`config.mk`:
```
export PLATFORM = ihp-sg13g2
export DESIGN_NAME = collatz_sweep
export DESIGN_NICKNAME = d
export VERILOG_FILES = /design/src/rtl/collatz_sweep_pkg.sv /design/src/rtl/collatz_sweep_watchdog.sv /design/src/rtl/collatz_sweep.sv
export SDC_FILE = /design/constraint.sdc
export NUM_CORES = 1
export LEC_CHECK = 0
export BUFFER_PORTS_ARGS = -buffer_cell sg13g2_buf_2
export CORE_UTILIZATION = 57
export CTS_BUF_LIST = sg13g2_buf_8
export DETAILED_ROUTE_END_ITERATION = 16
export PLACE_DENSITY_LB_ADDON = 0.3
export SLEW_MARGIN = 20
export SYNTH_ARGS = -nofsm -noshare
export SYNTH_HDL_FRONTEND = slang
export SYNTH_SLANG_ARGS = --single-unit
export TNS_END_PERCENT = 30
```
`constraint.sdc`:
```
create_clock -name clk -period 2.95 [get_ports clk]
set_clock_uncertainty 0.15 [all_clocks]
set_input_delay 0.885 -clock clk [delete_from_list [all_inputs] [get_ports clk]]
set_output_delay 0.885 -clock clk [all_outputs]
set_load 0.01 [all_outputs]
```
`src/rtl/collatz_sweep_pkg.sv`:
```
// Shared widths, peak record and compare helper for the collatz sweep sequencer.
package collatz_sweep_pkg;

  localparam int INT_W = 27;
  localparam int CNT_W = 16;

  typedef logic [INT_W-1:0] int_t;
  typedef logic [CNT_W-1:0] cnt_t;

  typedef struct packed {
    int_t val;
    int_t arg;
  } peak_t;

  // Strictly greater only, so a tie keeps the earliest argument.
  function automatic logic beats_peak(input int_t cand, input peak_t cur);
    return cand > cur.val;
  endfunction

endpackage

```
`src/rtl/collatz_sweep_watchdog.sv`:
```
// Per-item WAIT watchdog for collatz_sweep; only built when COLLATZ_SWEEP_TIMEOUT_EN is defined.
`ifdef COLLATZ_SWEEP_TIMEOUT_EN
module collatz_sweep_watchdog #(
  parameter int unsigned CYCLES = 4096
) (
  input  logic clk,
  input  logic rst,
  input  logic clear,
  input  logic enable,
  output logic expired
);

  localparam int W = $clog2(CYCLES + 1);

  logic [W-1:0] cnt;

  always_ff @(posedge clk) begin
    if (rst || clear) begin
      cnt <= '0;
    end else if (enable) begin
      cnt <= cnt + 1'b1;
    end
  end

  // Counter reads k-1 in the k-th WAIT cycle, so this fires on the CYCLES-th one.
  assign expired = enable && (cnt == W'(CYCLES - 1));

endmodule
`endif

```
`src/rtl/collatz_sweep.sv`:
```
// Range-sweep stimulus sequencer for the collatz core, tracking the peak result and its argument.
// Optional per-item watchdog is enabled by defining COLLATZ_SWEEP_TIMEOUT_EN.
module collatz_sweep
  import collatz_sweep_pkg::*;
#(
  parameter int unsigned TIMEOUT_CYCLES = 4096
) (
  input  logic             clk,
  input  logic             rst,
  input  logic             start,
  input  logic [INT_W-1:0] first,
  input  logic [CNT_W-1:0] count,
  output logic             core_read,
  output logic [INT_W-1:0] core_a,
  input  logic [INT_W-1:0] core_b,
  input  logic             core_write,
  output logic             busy,
  output logic             done,
  output logic [INT_W-1:0] max_val,
  output logic [INT_W-1:0] max_arg,
  output logic [CNT_W-1:0] issued,
  output logic             timed_out
);

  localparam logic [1:0] ST_IDLE  = 2'd0;
  localparam logic [1:0] ST_ISSUE = 2'd1;
  localparam logic [1:0] ST_WAIT  = 2'd2;
  localparam logic [1:0] ST_DONE  = 2'd3;

  logic [1:0] state;
  cnt_t       count_q;
  peak_t      peak;
  cnt_t       issued_inc;

  assign issued_inc = issued + 1'b1;
  assign core_read  = (state == ST_ISSUE);
  assign busy       = (state == ST_ISSUE) || (state == ST_WAIT);
  assign done       = (state == ST_DONE);
  assign max_val    = peak.val;
  assign max_arg    = peak.arg;

`ifdef COLLATZ_SWEEP_TIMEOUT_EN
  logic wd_expired;
  logic timed_out_q;

  collatz_sweep_watchdog #(
    .CYCLES (TIMEOUT_CYCLES)
  ) u_watchdog (
    .clk     (clk),
    .rst     (rst),
    .clear   (state == ST_ISSUE),
    .enable  (state == ST_WAIT),
    .expired (wd_expired)
  );

  assign timed_out = timed_out_q;
`else
  localparam int unsigned unused_timeout_cycles = TIMEOUT_CYCLES;
  assign timed_out = 1'b0;
`endif

  always_ff @(posedge clk) begin
    if (rst) begin
      state   <= ST_IDLE;
      count_q <= '0;
      core_a  <= '0;
      peak    <= '0;
      issued  <= '0;
`ifdef COLLATZ_SWEEP_TIMEOUT_EN
      timed_out_q <= 1'b0;
`endif
    end else begin
      case (state)
        ST_IDLE: begin
          if (start) begin
            count_q <= count;
            core_a  <= first;
            peak    <= '0;
            issued  <= '0;
`ifdef COLLATZ_SWEEP_TIMEOUT_EN
            timed_out_q <= 1'b0;
`endif
            state   <= (count == '0) ? ST_DONE : ST_ISSUE;
          end
        end
        ST_ISSUE: state <= ST_WAIT;
        // A result write takes priority over a watchdog expiry in the same cycle.
        ST_WAIT: begin
          if (core_write) begin
            issued <= issued_inc;
            if (beats_peak(core_b, peak)) begin
              peak <= '{val: core_b, arg: core_a};
            end
            if (issued_inc == count_q) begin
              state <= ST_DONE;
            end else begin
              core_a <= core_a + 1'b1;
              state  <= ST_ISSUE;
            end
          end
`ifdef COLLATZ_SWEEP_TIMEOUT_EN
          else if (wd_expired) begin
            timed_out_q <= 1'b1;
            state       <= ST_DONE;
          end
`endif
        end
        default: state <= ST_IDLE;
      endcase
    end
  end

endmodule

```
After elaboration in Yosys (flattened, before gate mapping):

Cells that the tools add are included.

* add/subtract/negate cells: 2
* $mul: 0
* div/mod/pow operators: 0
* $lt $le $gt $ge: 1
* equality and inequality tests: 8
* shift-type cells: 0
* muxes and demuxes: 16
* bitwise operators: 0
* reduce and logical (&&, ||, !) cells: 9

Operators with widths (number)
* 2-to-1 mux 54 bit: 3
* case mux 54 bit (2 select lines): 1
* 2-to-1 mux 27 bit: 3
* case mux 27 bit (2 select lines): 1
* 2-to-1 mux 16 bit: 2
* case mux 16 bit (2 select lines): 1
* adder 27 x 1 -> 27 bit (second input constant): 1
* > comparator 27 bit: 1
* adder 16 x 1 -> 16 bit (second input constant): 1
* == test 16 bit: 1
* logical NOT 16 bit: 1
* 2-to-1 mux 2 bit: 4
* AND reduction 4 bit: 2
* inequality test 2 bit (second input constant): 3
* case mux 2 bit (3 select lines): 1
* == test 2 bit (second input constant): 2
* AND reduction 2 bit: 2
* AND reduction 3 bit: 1
* == test 2 x 1 -> 1 bit (second input constant): 1
* logical NOT 2 bit: 1
* inequality test 2 x 1 -> 1 bit (second input constant): 1
* nonzero test 2 bit: 1
* logical OR 1 bit: 1

* register bits: 115
* bits in latches: 0
* memory bits (writable): 0
* memory bits (read-only): 0
* output and inout port bits: 101
* word-level logic and storage cells: 42
* memories: 0

Longest topological paths before layout:

Gate-level depths: netlist (run 1).

* depth in word-level cells: 5
* mapped depth: 13

Least setup slack after synthesis (run 1):

No wires, ideal clock.

* kind: input -> register
* start point: input core_b[26]
* end point: register peak (netlist bit max_val[12])
* library setup time: 0.117 ns
* arrival time: 2.089 ns
* slack: 0.594 ns
* stages: 10
* path through: nor2b_1 -> nor4_1 -> nand4_1 -> nor4_1 -> and3_1 -> nor3_1 -> a21oi_1 -> buf_2 -> buf_2 -> a21o_1

* cells in the longest elaborated chain, start to end: 3

RTL lines
* start: declaration: RTL line collatz_sweep.sv:15 `input logic [INT_W-1:0] core_b,`
* > comparator 27 bit: RTL line collatz_sweep_pkg.sv:17 `return cand > cur.val;`
* inequality test 2 x 1 -> 1 bit (no line)
* AND reduction 4 bit (no line)
* end signal: assignment: RTL line collatz_sweep.sv:92 `peak <= '{val: core_b, arg: core_a};`
* end: declaration: RTL line collatz_sweep.sv:32 `peak_t peak;`

No other way between the ends.
A chain may end at the register's enable or synchronous reset.

Worst setup path after layout (run 1):

* start point: register issued[7]
* end point: register core_a[2]

* cells in the longest elaborated chain, start to end: 4

RTL lines
* start: declaration: RTL line collatz_sweep.sv:21 `output logic [CNT_W-1:0] issued,`
* start signal: assignment: RTL line collatz_sweep.sv:90 `issued <= issued_inc;`
* adder 16 x 1 -> 16 bit: RTL line collatz_sweep.sv:35 `assign issued_inc = issued + 1'b1;`
* == test 16 bit: RTL line collatz_sweep.sv:94 `if (issued_inc == count_q) begin`
* inequality test 2 bit (no line)
* AND reduction 4 bit (no line)
* end signal: assignment: RTL line collatz_sweep.sv:77 `core_a <= first;`
* end signal: assignment: RTL line collatz_sweep.sv:97 `core_a <= core_a + 1'b1;`
* end: declaration: RTL line collatz_sweep.sv:14 `output logic [INT_W-1:0] core_a,`

No other way between the ends.

==> results of run 1 <==
## Yosys cell counts, types with 2 or more instances
| library cell | count |
|---|---|
| dfrbpq_1 | 115 |
| and2_1 | 13 |
| inv_1 | 71 |
| a21o_1 | 74 |
| buf_4 | 2 |
| buf_1 | 43 |
| nor3_1 | 79 |
| o21ai_1 | 55 |
| nand4_1 | 21 |
| nand3_1 | 14 |
| xnor2_1 | 10 |
| nand3b_1 | 6 |
| nor4_1 | 19 |
| mux2_1 | 3 |
| nand2b_1 | 32 |
| and3_1 | 7 |
| xor2_1 | 20 |
| nor2_1 | 53 |
| and4_1 | 5 |
| or2_1 | 6 |
| nand2_1 | 68 |
| a21oi_1 | 77 |
| a22oi_1 | 15 |
| a221oi_1 | 9 |
| nor4_2 | 4 |
| nor2b_1 | 26 |
| or4_1 | 8 |
| buf_2 | 25 |
| buf_8 | 9 |
## logic make-up (layout without fill, tap and decap cells)
group / count (synthesis) / in the layout / synth area share (%)
xor+xnor: 30 / 30 / 3.33
buf+inv: 150 / 382 / 8.92
flops: 115 / 115 / 43.1
other cells: 2 / 116 / 0.111
mux: 3 / 3 / 0.416
simple gates: 364 / 364 / 25.5
compound gates: 230 / 230 / 18.6
## critical path: stages (launching register included)
cell and delay, ns:
dfrbpq_1 0.25, nand4_1 0.34, nor4_2 0.40, nor4_1 0.14
nor4_2 0.17, a221oi_1 0.11, a21oi_1 0.32, buf_1 0.22
mux2_1 0.19, o21ai_1 0.08
## stage by stage
stage / hold slack [ns] / setup slack [ns] / std cells
3_5_place_dp: 0.151 / 0.198 / 1178
5_1_grt: 0.163 / 0.306 / 1240
3_3_place_gp: 0.149 / 0.246 / 1178
4_1_cts: 0.158 / 0.483 / 1240
2_1_floorplan: 0.136 / 0.594 / 1008
6_report: 0.156 / 0.456 / 1240
## layer usage
| layer | track usage, % | wire, um |
|---|---|---|
| Metal5 | 0 | 0 |
| Metal4 | 0.193 | 825 |
| Metal3 | 18.9 | 13900 |
| Metal2 | 27.6 | 15200 |
## layout make-up
cell class              instances  share of cell area (%)
tie cells                     116                    5.11
multi-input cells             627                    38.0
clock inverters                13                   0.430
inverters                      71                    2.35
repair buffers                249                    12.9
flip-flops and latches        115                    34.2
clock buffers                  49                    7.02
## registers in the layout, summed over array words and instances, names as in the netlist
| signal | cells |
|---|---|
| issued | 16 |
| max_val | 27 |
| count_q | 16 |
| max_arg | 27 |
| core_a | 27 |
| state | 2 |
## power groups by stage
stage | combinational (W) | clock, W | sequential (W)
floorplan | 0.000196 | 0 | 0.00222
global placement | 0.000297 | 0 | 0.00222
detailed placement | 0.000302 | 0 | 0.00223
CTS | 0.000304 | 0.00182 | 0.00221
global route | 0.000343 | 0.00190 | 0.00222
finish | 0.000309 | 0.00181 | 0.00221
## worst max path at each step
| stage | startpoint | cells after the start | end | slack, ns |
|---|---|---|---|---|
| global placement | core_b[26] | 11 | max_arg[26]$_SDFFE_PP0P_ | 0.25 |
| floorplan | core_b[26] | 10 | max_val[12]$_SDFFE_PP0P_ | 0.59 |
| global route | issued[7]$_SDFFE_PP0P_ | 9 | core_a[2]$_SDFFE_PP0P_ | 0.31 |
| finish | issued[7]$_SDFFE_PP0P_ | 9 | core_a[2]$_SDFFE_PP0P_ | 0.46 |
| CTS | issued[7]$_SDFFE_PP0P_ | 9 | core_a[22]$_SDFFE_PP0P_ | 0.48 |
| detailed placement | core_b[26] | 11 | max_arg[24]$_SDFFE_PP0P_ | 0.20 |
==> results.sh, run 1 <==
export IMPL_status="finished, violations left"
export IMPL_violations="fanout limit"
export IMPL_postLayoutCoreUtil_pct=74.1
export IMPL_timing_rr_start="issued[7]$_SDFFE_PP0P_"
export IMPL_wl_per_cell_um=24.2
export IMPL_cts_setup_buffers=0
export IMPL_ys_seq_elements=115
export IMPL_drv_slew=0
export IMPL_cts_resized=0
export IMPL_r2r_slack_ns=0.46
export IMPL_die_h_um=186
export IMPL_num_rows=39
export IMPL_grt_pass1_vias=7146
export IMPL_layout_commonest_cell="buf_2"
export IMPL_pwr_share_seq_pct=51.1
export IMPL_root_buffer="buf_8"
export IMPL_synth_area_um2=13100
export IMPL_clock_latency_ns=0.30
export IMPL_hold_buffers=0
export IMPL_endpoint_kind="register"
export IMPL_worstPathMaxFanout=8
export IMPL_worstHoldStart="max_arg[16]$_SDFFE_PP0P_"
export IMPL_setup_viol_count_final=0
export IMPL_first_pass_iters=4
export IMPL_coreArea_um2=22200
export IMPL_min_delay_worst_endpoint="max_arg[16]$_SDFFE_PP0P_"
export IMPL_synth_top_cell_by_area="dfrbpq_1"
export IMPL_num_vias=7078
export IMPL_r2r_cells=9
export IMPL_final_hold_viol_count=0
export IMPL_max_freq_mhz=401
export IMPL_cts_num_sinks=115
export IMPL_io_buffers=173
export IMPL_vdd_ir_drop_max_uv=5110
export IMPL_finalCritPeriodShare_pct=84.6
export IMPL_hpwl_um=23300
export IMPL_r2r_end="core_a[2]$_SDFFE_PP0P_"
export IMPL_cts_tree="built"
export IMPL_worst_slew_pin_slew_ns=0.375
export IMPL_power_internal_w=0.00352
export IMPL_cts_buffer_depth=3
export IMPL_p_leak_nw=452
export IMPL_power_density_nw_per_um2=263
export IMPL_num_io_pins=175
export IMPL_antenna_found_initial=0
export IMPL_sw_frac_of_total_pct=18.6
export IMPL_synthTopCellsByArea="dfrbpq_1 (43%), a21o_1 (7.2%), nor3_1 (5.5%), a21oi_1 (5.3%), o21ai_1 (3.8%)"
export IMPL_die_w_um=186
export IMPL_crit_type="reg -> reg"
export IMPL_pwr_share_clk_pct=41.8
export IMPL_n_antenna_cell=0
export IMPL_start_util_pct=58.8
export IMPL_yosysTopAreaCellShare_pct=43.1
export IMPL_route_detailed_drc=0
export IMPL_first_iter_violations=357
export IMPL_fill_cells=1057
export IMPL_grt_util_all_layers_pct=11.5
export IMPL_grt_setup_unrepaired="no"
export IMPL_die_area_um2=34800
export IMPL_fin_nets=1303
export IMPL_ant_nets=0
export IMPL_cts_clk_slew_worst_paths_ns=0.02
export IMPL_finalSetupTns_ns=0
export IMPL_numCtsBuffers=49
export IMPL_placed_cell_area_um2=15200
export IMPL_ys_warn_count=1
export IMPL_grt_overflow_total=0
export IMPL_place_gp_congestion=0.537
export IMPL_drv_fanout=1
export IMPL_final_layout_size_suffix_gt1_share_pct=18.6
export IMPL_p_switching_w=0.000805
export IMPL_fin_area_um2=16500
export IMPL_postSynth_topFlopCell="dfrbpq_1"
export IMPL_synthDistinctLibCells=34
export IMPL_vias_per_cell=5.71
export IMPL_postSynthCellCount=894
export IMPL_routed_wl_um=30000
export IMPL_most_common_layout_cells="buf_2 (176), dfrbpq_1 (115), tiehi (115)"
export IMPL_min_path_type="reg -> reg"
export IMPL_syn_avg_cell_area_um2=14.6
export IMPL_final_seq_area_um2=5630
export IMPL_yosysSeqAreaShare_pct=43.1
export IMPL_min_period_ns=2.49
export IMPL_grt_max_degree=17
export IMPL_arrival_ns=2.51
export IMPL_grt_pass1_wl_um=46500
export IMPL_h_tree_depth=5
export IMPL_critical_path_required_ns=2.97
export IMPL_hold_path_depth=1
export IMPL_maxCapViolations=0
export IMPL_finalPower_w=0.00433
export IMPL_synthToLayoutAreaGrowth_pct=26.0
export IMPL_multiInputGateArea_um2=6260
export IMPL_combPwrFrac_pct=7.1
export IMPL_startpoint_type="register"
export IMPL_nWellTaps=0
export IMPL_max_slew_margin_pct=85.0
Note: power is estimated with default switching activity, not from simulation.
==> run 2, diff against run 1 <==
CORE_UTILIZATION = 51   (was 57)
clock period = 2.1 ns   (was 2.95 ns; I/O delays follow)
==> run 2 against run 1 <==
Net effect: the flow still finishes with violations (fanout limit); critical path depth rose by 3; routed wire length up 5.5%; design area rose by 6.8%; non-clock buffer count rose by 101; cell count rose by 8.1%; total power increased by 42%; first-iteration DRC count grew 45%; sequential cell count is the same; worst hold slack gained 0.00064 ns; die area increased by 9.5%; critical endpoint is now max_val[19]$_SDFFE_PP0P_; largest power group unchanged.
==> results.sh, run 2 (same netlist as run 1, synthesis figures left out) <==
export IMPL_status="finished, violations left"
export IMPL_violations="fanout limit"
export IMPL_hold_buffers=0
export IMPL_place_gp_congestion=0.556
export IMPL_nWellTaps=0
export IMPL_startpoint_type="input pin"
export IMPL_max_slew_margin_pct=86.2
export IMPL_cp_startpoint="core_b[25]"
export IMPL_grt_setup_unrepaired="yes"
export IMPL_finalCritPeriodShare_pct=98.2
export IMPL_die_area_um2=38100
export IMPL_num_rows=41
export IMPL_r2r_cells=11
export IMPL_min_period_ns=2.06
export IMPL_cts_tree="built"
export IMPL_endpoint_kind="register"
export IMPL_routed_top_layer="Metal5"
export IMPL_start_util_pct=52.8
export IMPL_vdd_ir_drop_max_uv=4060
export IMPL_antenna_found_initial=0
export IMPL_synthToLayoutAreaGrowth_pct=34.5
export IMPL_first_iter_violations=517
export IMPL_min_delay_worst_endpoint="max_arg[23]$_SDFFE_PP0P_"
export IMPL_r2r_end="core_a[10]$_SDFFE_PP0P_"
export IMPL_timing_rr_start="issued[1]$_SDFFE_PP0P_"
export IMPL_route_metal4_wl_um=1240
export IMPL_grt_pass1_vias=7527
export IMPL_min_path_type="reg -> reg"
export IMPL_io_buffers=173
export IMPL_p_leak_nw=554
export IMPL_layout_commonest_cell="buf_2"
export IMPL_finalSetupTns_ns=0
export IMPL_n_antenna_cell=0
export IMPL_grt_overflow_total=0
export IMPL_cts_buffer_depth=3
export IMPL_root_buffer="buf_8"
export IMPL_first_pass_iters=4
export IMPL_route_detailed_drc=0
export IMPL_path_common_cell="buf_2"
export IMPL_arrival_ns=2.09
export IMPL_num_io_pins=175
export IMPL_worstHoldStart="max_arg[23]$_SDFFE_PP0P_"
export IMPL_final_layout_size_suffix_gt1_share_pct=21.3
export IMPL_routed_wl_um=31600
export IMPL_grt_pass1_wl_um=48700
export IMPL_vias_per_cell=5.58
export IMPL_drv_fanout=1
export IMPL_worst_slew_pin_slew_ns=0.347
export IMPL_clock_latency_ns=0.30
export IMPL_crit_type="in -> reg"
export IMPL_slowest_delay_ns=0.19
export IMPL_wl_per_cell_um=23.6
export IMPL_fin_nets=1404
export IMPL_setup_viol_count_final=0
export IMPL_ant_nets=0
export IMPL_wl_metal2_um=16300
export IMPL_power_density_nw_per_um2=348
export IMPL_die_h_um=195
export IMPL_critPathSlowestCell="nor4_2"
export IMPL_grt_max_degree=17
export IMPL_die_w_um=195
export IMPL_hpwl_um=24900
export IMPL_maxCapViolations=0
export IMPL_critPathBufInv=4
export IMPL_h_tree_depth=5
export IMPL_most_common_layout_cells="buf_2 (200), buf_1 (132), tiehi (115)"
export IMPL_cts_num_sinks=115
export IMPL_wl_metal3_um=14000
export IMPL_drv_slew=0
export IMPL_coreArea_um2=24800
export IMPL_final_hold_viol_count=0
export IMPL_numCtsBuffers=49
export IMPL_grt_util_all_layers_pct=10.8
export IMPL_critical_path_required_ns=2.13
export IMPL_cts_clk_slew_worst_paths_ns=0.02
export IMPL_num_vias=7486
export IMPL_max_freq_mhz=485
export IMPL_r2r_slack_ns=0.05
export IMPL_cp_cell_sequence="buf_2 -> xor2_1 -> nor4_2 -> nand4_1 -> nor4_2 -> buf_2 -> and3_1 -> nor3_2 -> a21oi_2 -> buf_2 -> buf_1 -> a21o_1"
export IMPL_hold_path_depth=1
export IMPL_finalPower_w=0.00613
export IMPL_worstPathMaxFanout=4
export IMPL_cp_top_family="simple AND/OR/NAND/NOR gates"
## run 2: changes by cell type in the layout (fill, tap and decap cells not counted), moves of 4 or more
cell | previous run | this run
buf_8 | 49 | 62
buf_1 | 73 | 132
nor3_2 | 1 | 5
nor4_2 | 4 | 8
buf_4 | 0 | 5
nor4_1 | 19 | 15
nor3_1 | 79 | 75
buf_2 | 176 | 200
## run 2: routing by layer
layer   track usage, %  vias to the layer above
Metal2            26.8                     3294
Metal4          0.0347                        5
Metal1               -                     3940
Metal3            17.5                      247
Metal5               0                        -
## run 2: through the flow
| step | setup slack [ns] | util [%] | hold slack (ns) | instances | instance area [um^2] |
|---|---|---|---|---|---|
| 2_1_floorplan | 0.0567 | - | 0.136 | 1008 | 13900 |
| 3_3_place_gp | -0.260 | 65.0 | 0.147 | 1262 | 16100 |
| 3_5_place_dp | -0.330 | 65.0 | 0.153 | 1262 | 16100 |
| 4_1_cts | 0.0249 | 70.1 | 0.159 | 1327 | 17400 |
| 5_1_grt | -0.0335 | 71.0 | 0.165 | 1341 | 17600 |
| 6_report | 0.0379 | 71.0 | 0.157 | 1341 | 17600 |
## run 2: report_power, final
part | total [W] | switching, W | internal [W]
Sequential | 0.00311 | 0.0000525 | 0.00305
Combinational | 0.000505 | 0.000279 | 0.000225
Clock | 0.00251 | 0.000793 | 0.00172
## run 2: cell type report
| class | instances | area, um^2 |
|---|---|---|
| fillers | 1225 | 7190 |
| inverters | 71 | 386 |
| flip-flops and latches | 115 | 5640 |
| multi-input cells | 627 | 6340 |
| clock buffers | 49 | 1160 |
| tie cells | 116 | 842 |
| clock inverters | 13 | 70.8 |
| repair buffers | 350 | 3150 |
## run 2: repair_timing
action	in CTS	in global routing
setup endpoints to repair	15	59
setup buffers	3	14
gates resized for setup	1	27
hold endpoints to repair	0	0
pin swaps	1	17
## run 2: worst reg2reg max path: cells and delay by family, from the launching register on
family	cells	stage delay, ns
AOI/OAI and AO/OA	4	0.49
buffers and inverters	3	0.40
DFF	1	0.20
and+or+nand+nor	4	0.71
## run 2: worst max-delay path by stage
stage	cells after the start	endpoint	slack, ns
6_report	12	max_val[19]$_SDFFE_PP0P_	0.04
5_1_grt	13	core_a[8]$_SDFFE_PP0P_	-0.03
4_1_cts	10	core_a[21]$_SDFFE_PP0P_	0.02
3_5_place_dp	11	max_arg[20]$_SDFFE_PP0P_	-0.33
3_3_place_gp	11	max_arg[11]$_SDFFE_PP0P_	-0.26
2_1_floorplan	10	max_val[12]$_SDFFE_PP0P_	0.06
==> run 3, diff against run 2 <==
BUFFER_PORTS_ARGS = default   (was -buffer_cell sg13g2_buf_2)
CORE_UTILIZATION = 58   (was 51)
DONT_BUFFER_PORTS = 1   (was default)
==> run 3 against run 2 <==
Net effect: register-to-register slack better by 0.03 ns; via count decreased by 8.4%; critical endpoint is now core_a[22]$_SDFFE_PP0P_; largest cell class unchanged; highest routed layer unchanged; the run still ends with fanout limit unresolved; non-clock buffer count shrank 206.
==> results.sh, run 3 (same netlist as run 1, synthesis figures left out) <==
export IMPL_power_density_nw_per_um2=381
export IMPL_cp_top_family="simple AND/OR/NAND/NOR gates"
export IMPL_layout_setup_ws_ns=0.0773
export IMPL_n_antenna_cell=0
export IMPL_clock_latency_ns=0.30
export IMPL_fill_cells=1048
export IMPL_grt_max_degree=62
export IMPL_setup_viol_count_final=0
export IMPL_placed_cells=1063
export IMPL_final_hold_viol_count=0
export IMPL_cts_num_sinks=115
export IMPL_cp_cell_sequence="nand4_1 -> buf_2 -> nor4_2 -> buf_1 -> nor3_1 -> nor4_2 -> a221oi_1 -> buf_2 -> a21oi_2 -> buf_8 -> buf_4 -> nand2b_1 -> a221oi_1"
export IMPL_coreArea_um2=22100
export IMPL_ant_nets=0
export IMPL_fin_nets=1198
export IMPL_placed_cell_area_um2=14400
export IMPL_critPathSlowestCell="nor4_2"
export IMPL_die_w_um=185
export IMPL_cts_buffer_depth=3
export IMPL_first_pass_iters=5
export IMPL_num_io_pins=175
export IMPL_max_freq_mhz=494
export IMPL_critical_path_required_ns=2.10
export IMPL_wl_per_cell_um=26.6
export IMPL_num_rows=39
export IMPL_die_area_um2=34300
export IMPL_critPathBufInv=5
export IMPL_max_slew_margin_pct=89.1
export IMPL_routed_wl_um=30200
export IMPL_root_buffer="buf_8"
export IMPL_endpoint_kind="register"
export IMPL_cts_tree="built"
export IMPL_grt_overflow_total=0
export IMPL_antenna_found_initial=0
export IMPL_crit_type="reg -> reg"
export IMPL_start_util_pct=59.2
export IMPL_h_tree_depth=5
export IMPL_most_common_layout_cells="tiehi (115), dfrbpq_1 (114), buf_1 (105)"
export IMPL_grt_pass1_vias=6708
export IMPL_worst_slew_pin_slew_ns=0.273
export IMPL_die_h_um=185
export IMPL_vdd_ir_drop_max_uv=5140
export IMPL_maxCapViolations=0
export IMPL_arrival_ns=2.02
export IMPL_place_gp_congestion=0.541
export IMPL_p_leak_nw=482
export IMPL_min_path_type="reg -> reg"
export IMPL_drv_fanout=1
export IMPL_layout_commonest_cell="tiehi"
export IMPL_num_vias=6857
export IMPL_worstPathMaxFanout=8
export IMPL_route_detailed_drc=0
export IMPL_finalCritPeriodShare_pct=96.3
export IMPL_slowest_delay_ns=0.23
export IMPL_stdcell_count=1135
export IMPL_status="finished, violations left"
export IMPL_vias_per_cell=6.04
export IMPL_min_period_ns=2.02
export IMPL_grt_pass1_wl_um=46000
export IMPL_violations="fanout limit"
export IMPL_nWellTaps=0
export IMPL_startpoint_type="register"
export IMPL_drv_slew=0
export IMPL_cts_clk_slew_worst_paths_ns=0.02
export IMPL_numCtsBuffers=49
export IMPL_finalPower_w=0.00602
export IMPL_fin_area_um2=15800
export IMPL_grt_util_all_layers_pct=11.7
export IMPL_synthToLayoutAreaGrowth_pct=20.9
export IMPL_hpwl_um=23600
export IMPL_final_layout_size_suffix_gt1_share_pct=8.90
export IMPL_io_buffers=0
export IMPL_first_iter_violations=592
export IMPL_preCtsSetupSlack_ns=-0.258
[run 3: cell count changes in the layout (fill, tap and decap cells not counted), sizes merged]
cell / previous run / this run
buf: 399 / 193
[run 3: area by class of cell]
class / instances / area, um^2 / share of cell area [%]
Inverter: 71 / 386 / 2.44
Multi-Input combinational cell: 627 / 6300 / 39.8
Clock buffer: 49 / 1160 / 7.31
Sequential cell: 115 / 5640 / 35.6
Clock inverter: 13 / 70.8 / 0.448
Timing Repair Buffer: 144 / 1420 / 9.00
Tie cell: 116 / 842 / 5.32
[run 3: repair_timing]
item / 4_1_cts / 5_1_grt
setup endpoints to repair: 6 / 59
hold buffers: 0 / 0
resized for setup: 3 / 12
pin swaps: 1 / 8
setup buffers: 0 / 10
[run 3: path summary, 6_finish.rpt]
path / cells past startpoint / slack (ns) / to / startpoint
setup / recovery: 13 / 0.08 / core_a[22]$_SDFFE_PP0P_ / issued[6]$_SDFFE_PP0P_
hold / removal: 2 / 0.16 / count_q[1]$_SDFFE_PP0P_ / count_q[1]$_SDFFE_PP0P_
setup reg to reg: 13 / 0.08 / core_a[22]$_SDFFE_PP0P_ / issued[6]$_SDFFE_PP0P_
hold reg to reg: 2 / 0.16 / count_q[1]$_SDFFE_PP0P_ / count_q[1]$_SDFFE_PP0P_
[run 3: per-layer routing]
metal	GRT usage, %	routed length [um]
Metal2	28.7	15200
Metal3	18.8	13500
Metal4	0.223	1450
Metal5	0	39
[run 3: worst reg2reg max path: cells and delay by family (launching register included)]
family          cells  stage delay [ns]
compound gates      3             0.33
buf+inv             5             0.60
flops               1             0.21
simple gates        5             0.59
[run 3: report_power, final]
part	total [W]	switching (W)	internal, W
registers	0.00311	0.0000554	0.00305
clock network	0.00253	0.000806	0.00172
logic	0.000382	0.000225	0.000157
[run 3: stage by stage]
stage	hold slack (ns)	utilization [%]	TNS, ns
3_5_place_dp	0.156	65.5	-11.11
5_1_grt	0.171	71.6	-0.0743
3_3_place_gp	0.144	65.5	-5.50
6_report	0.158	71.6	0
4_1_cts	0.162	71.0	0
2_1_floorplan	0.136	-	0
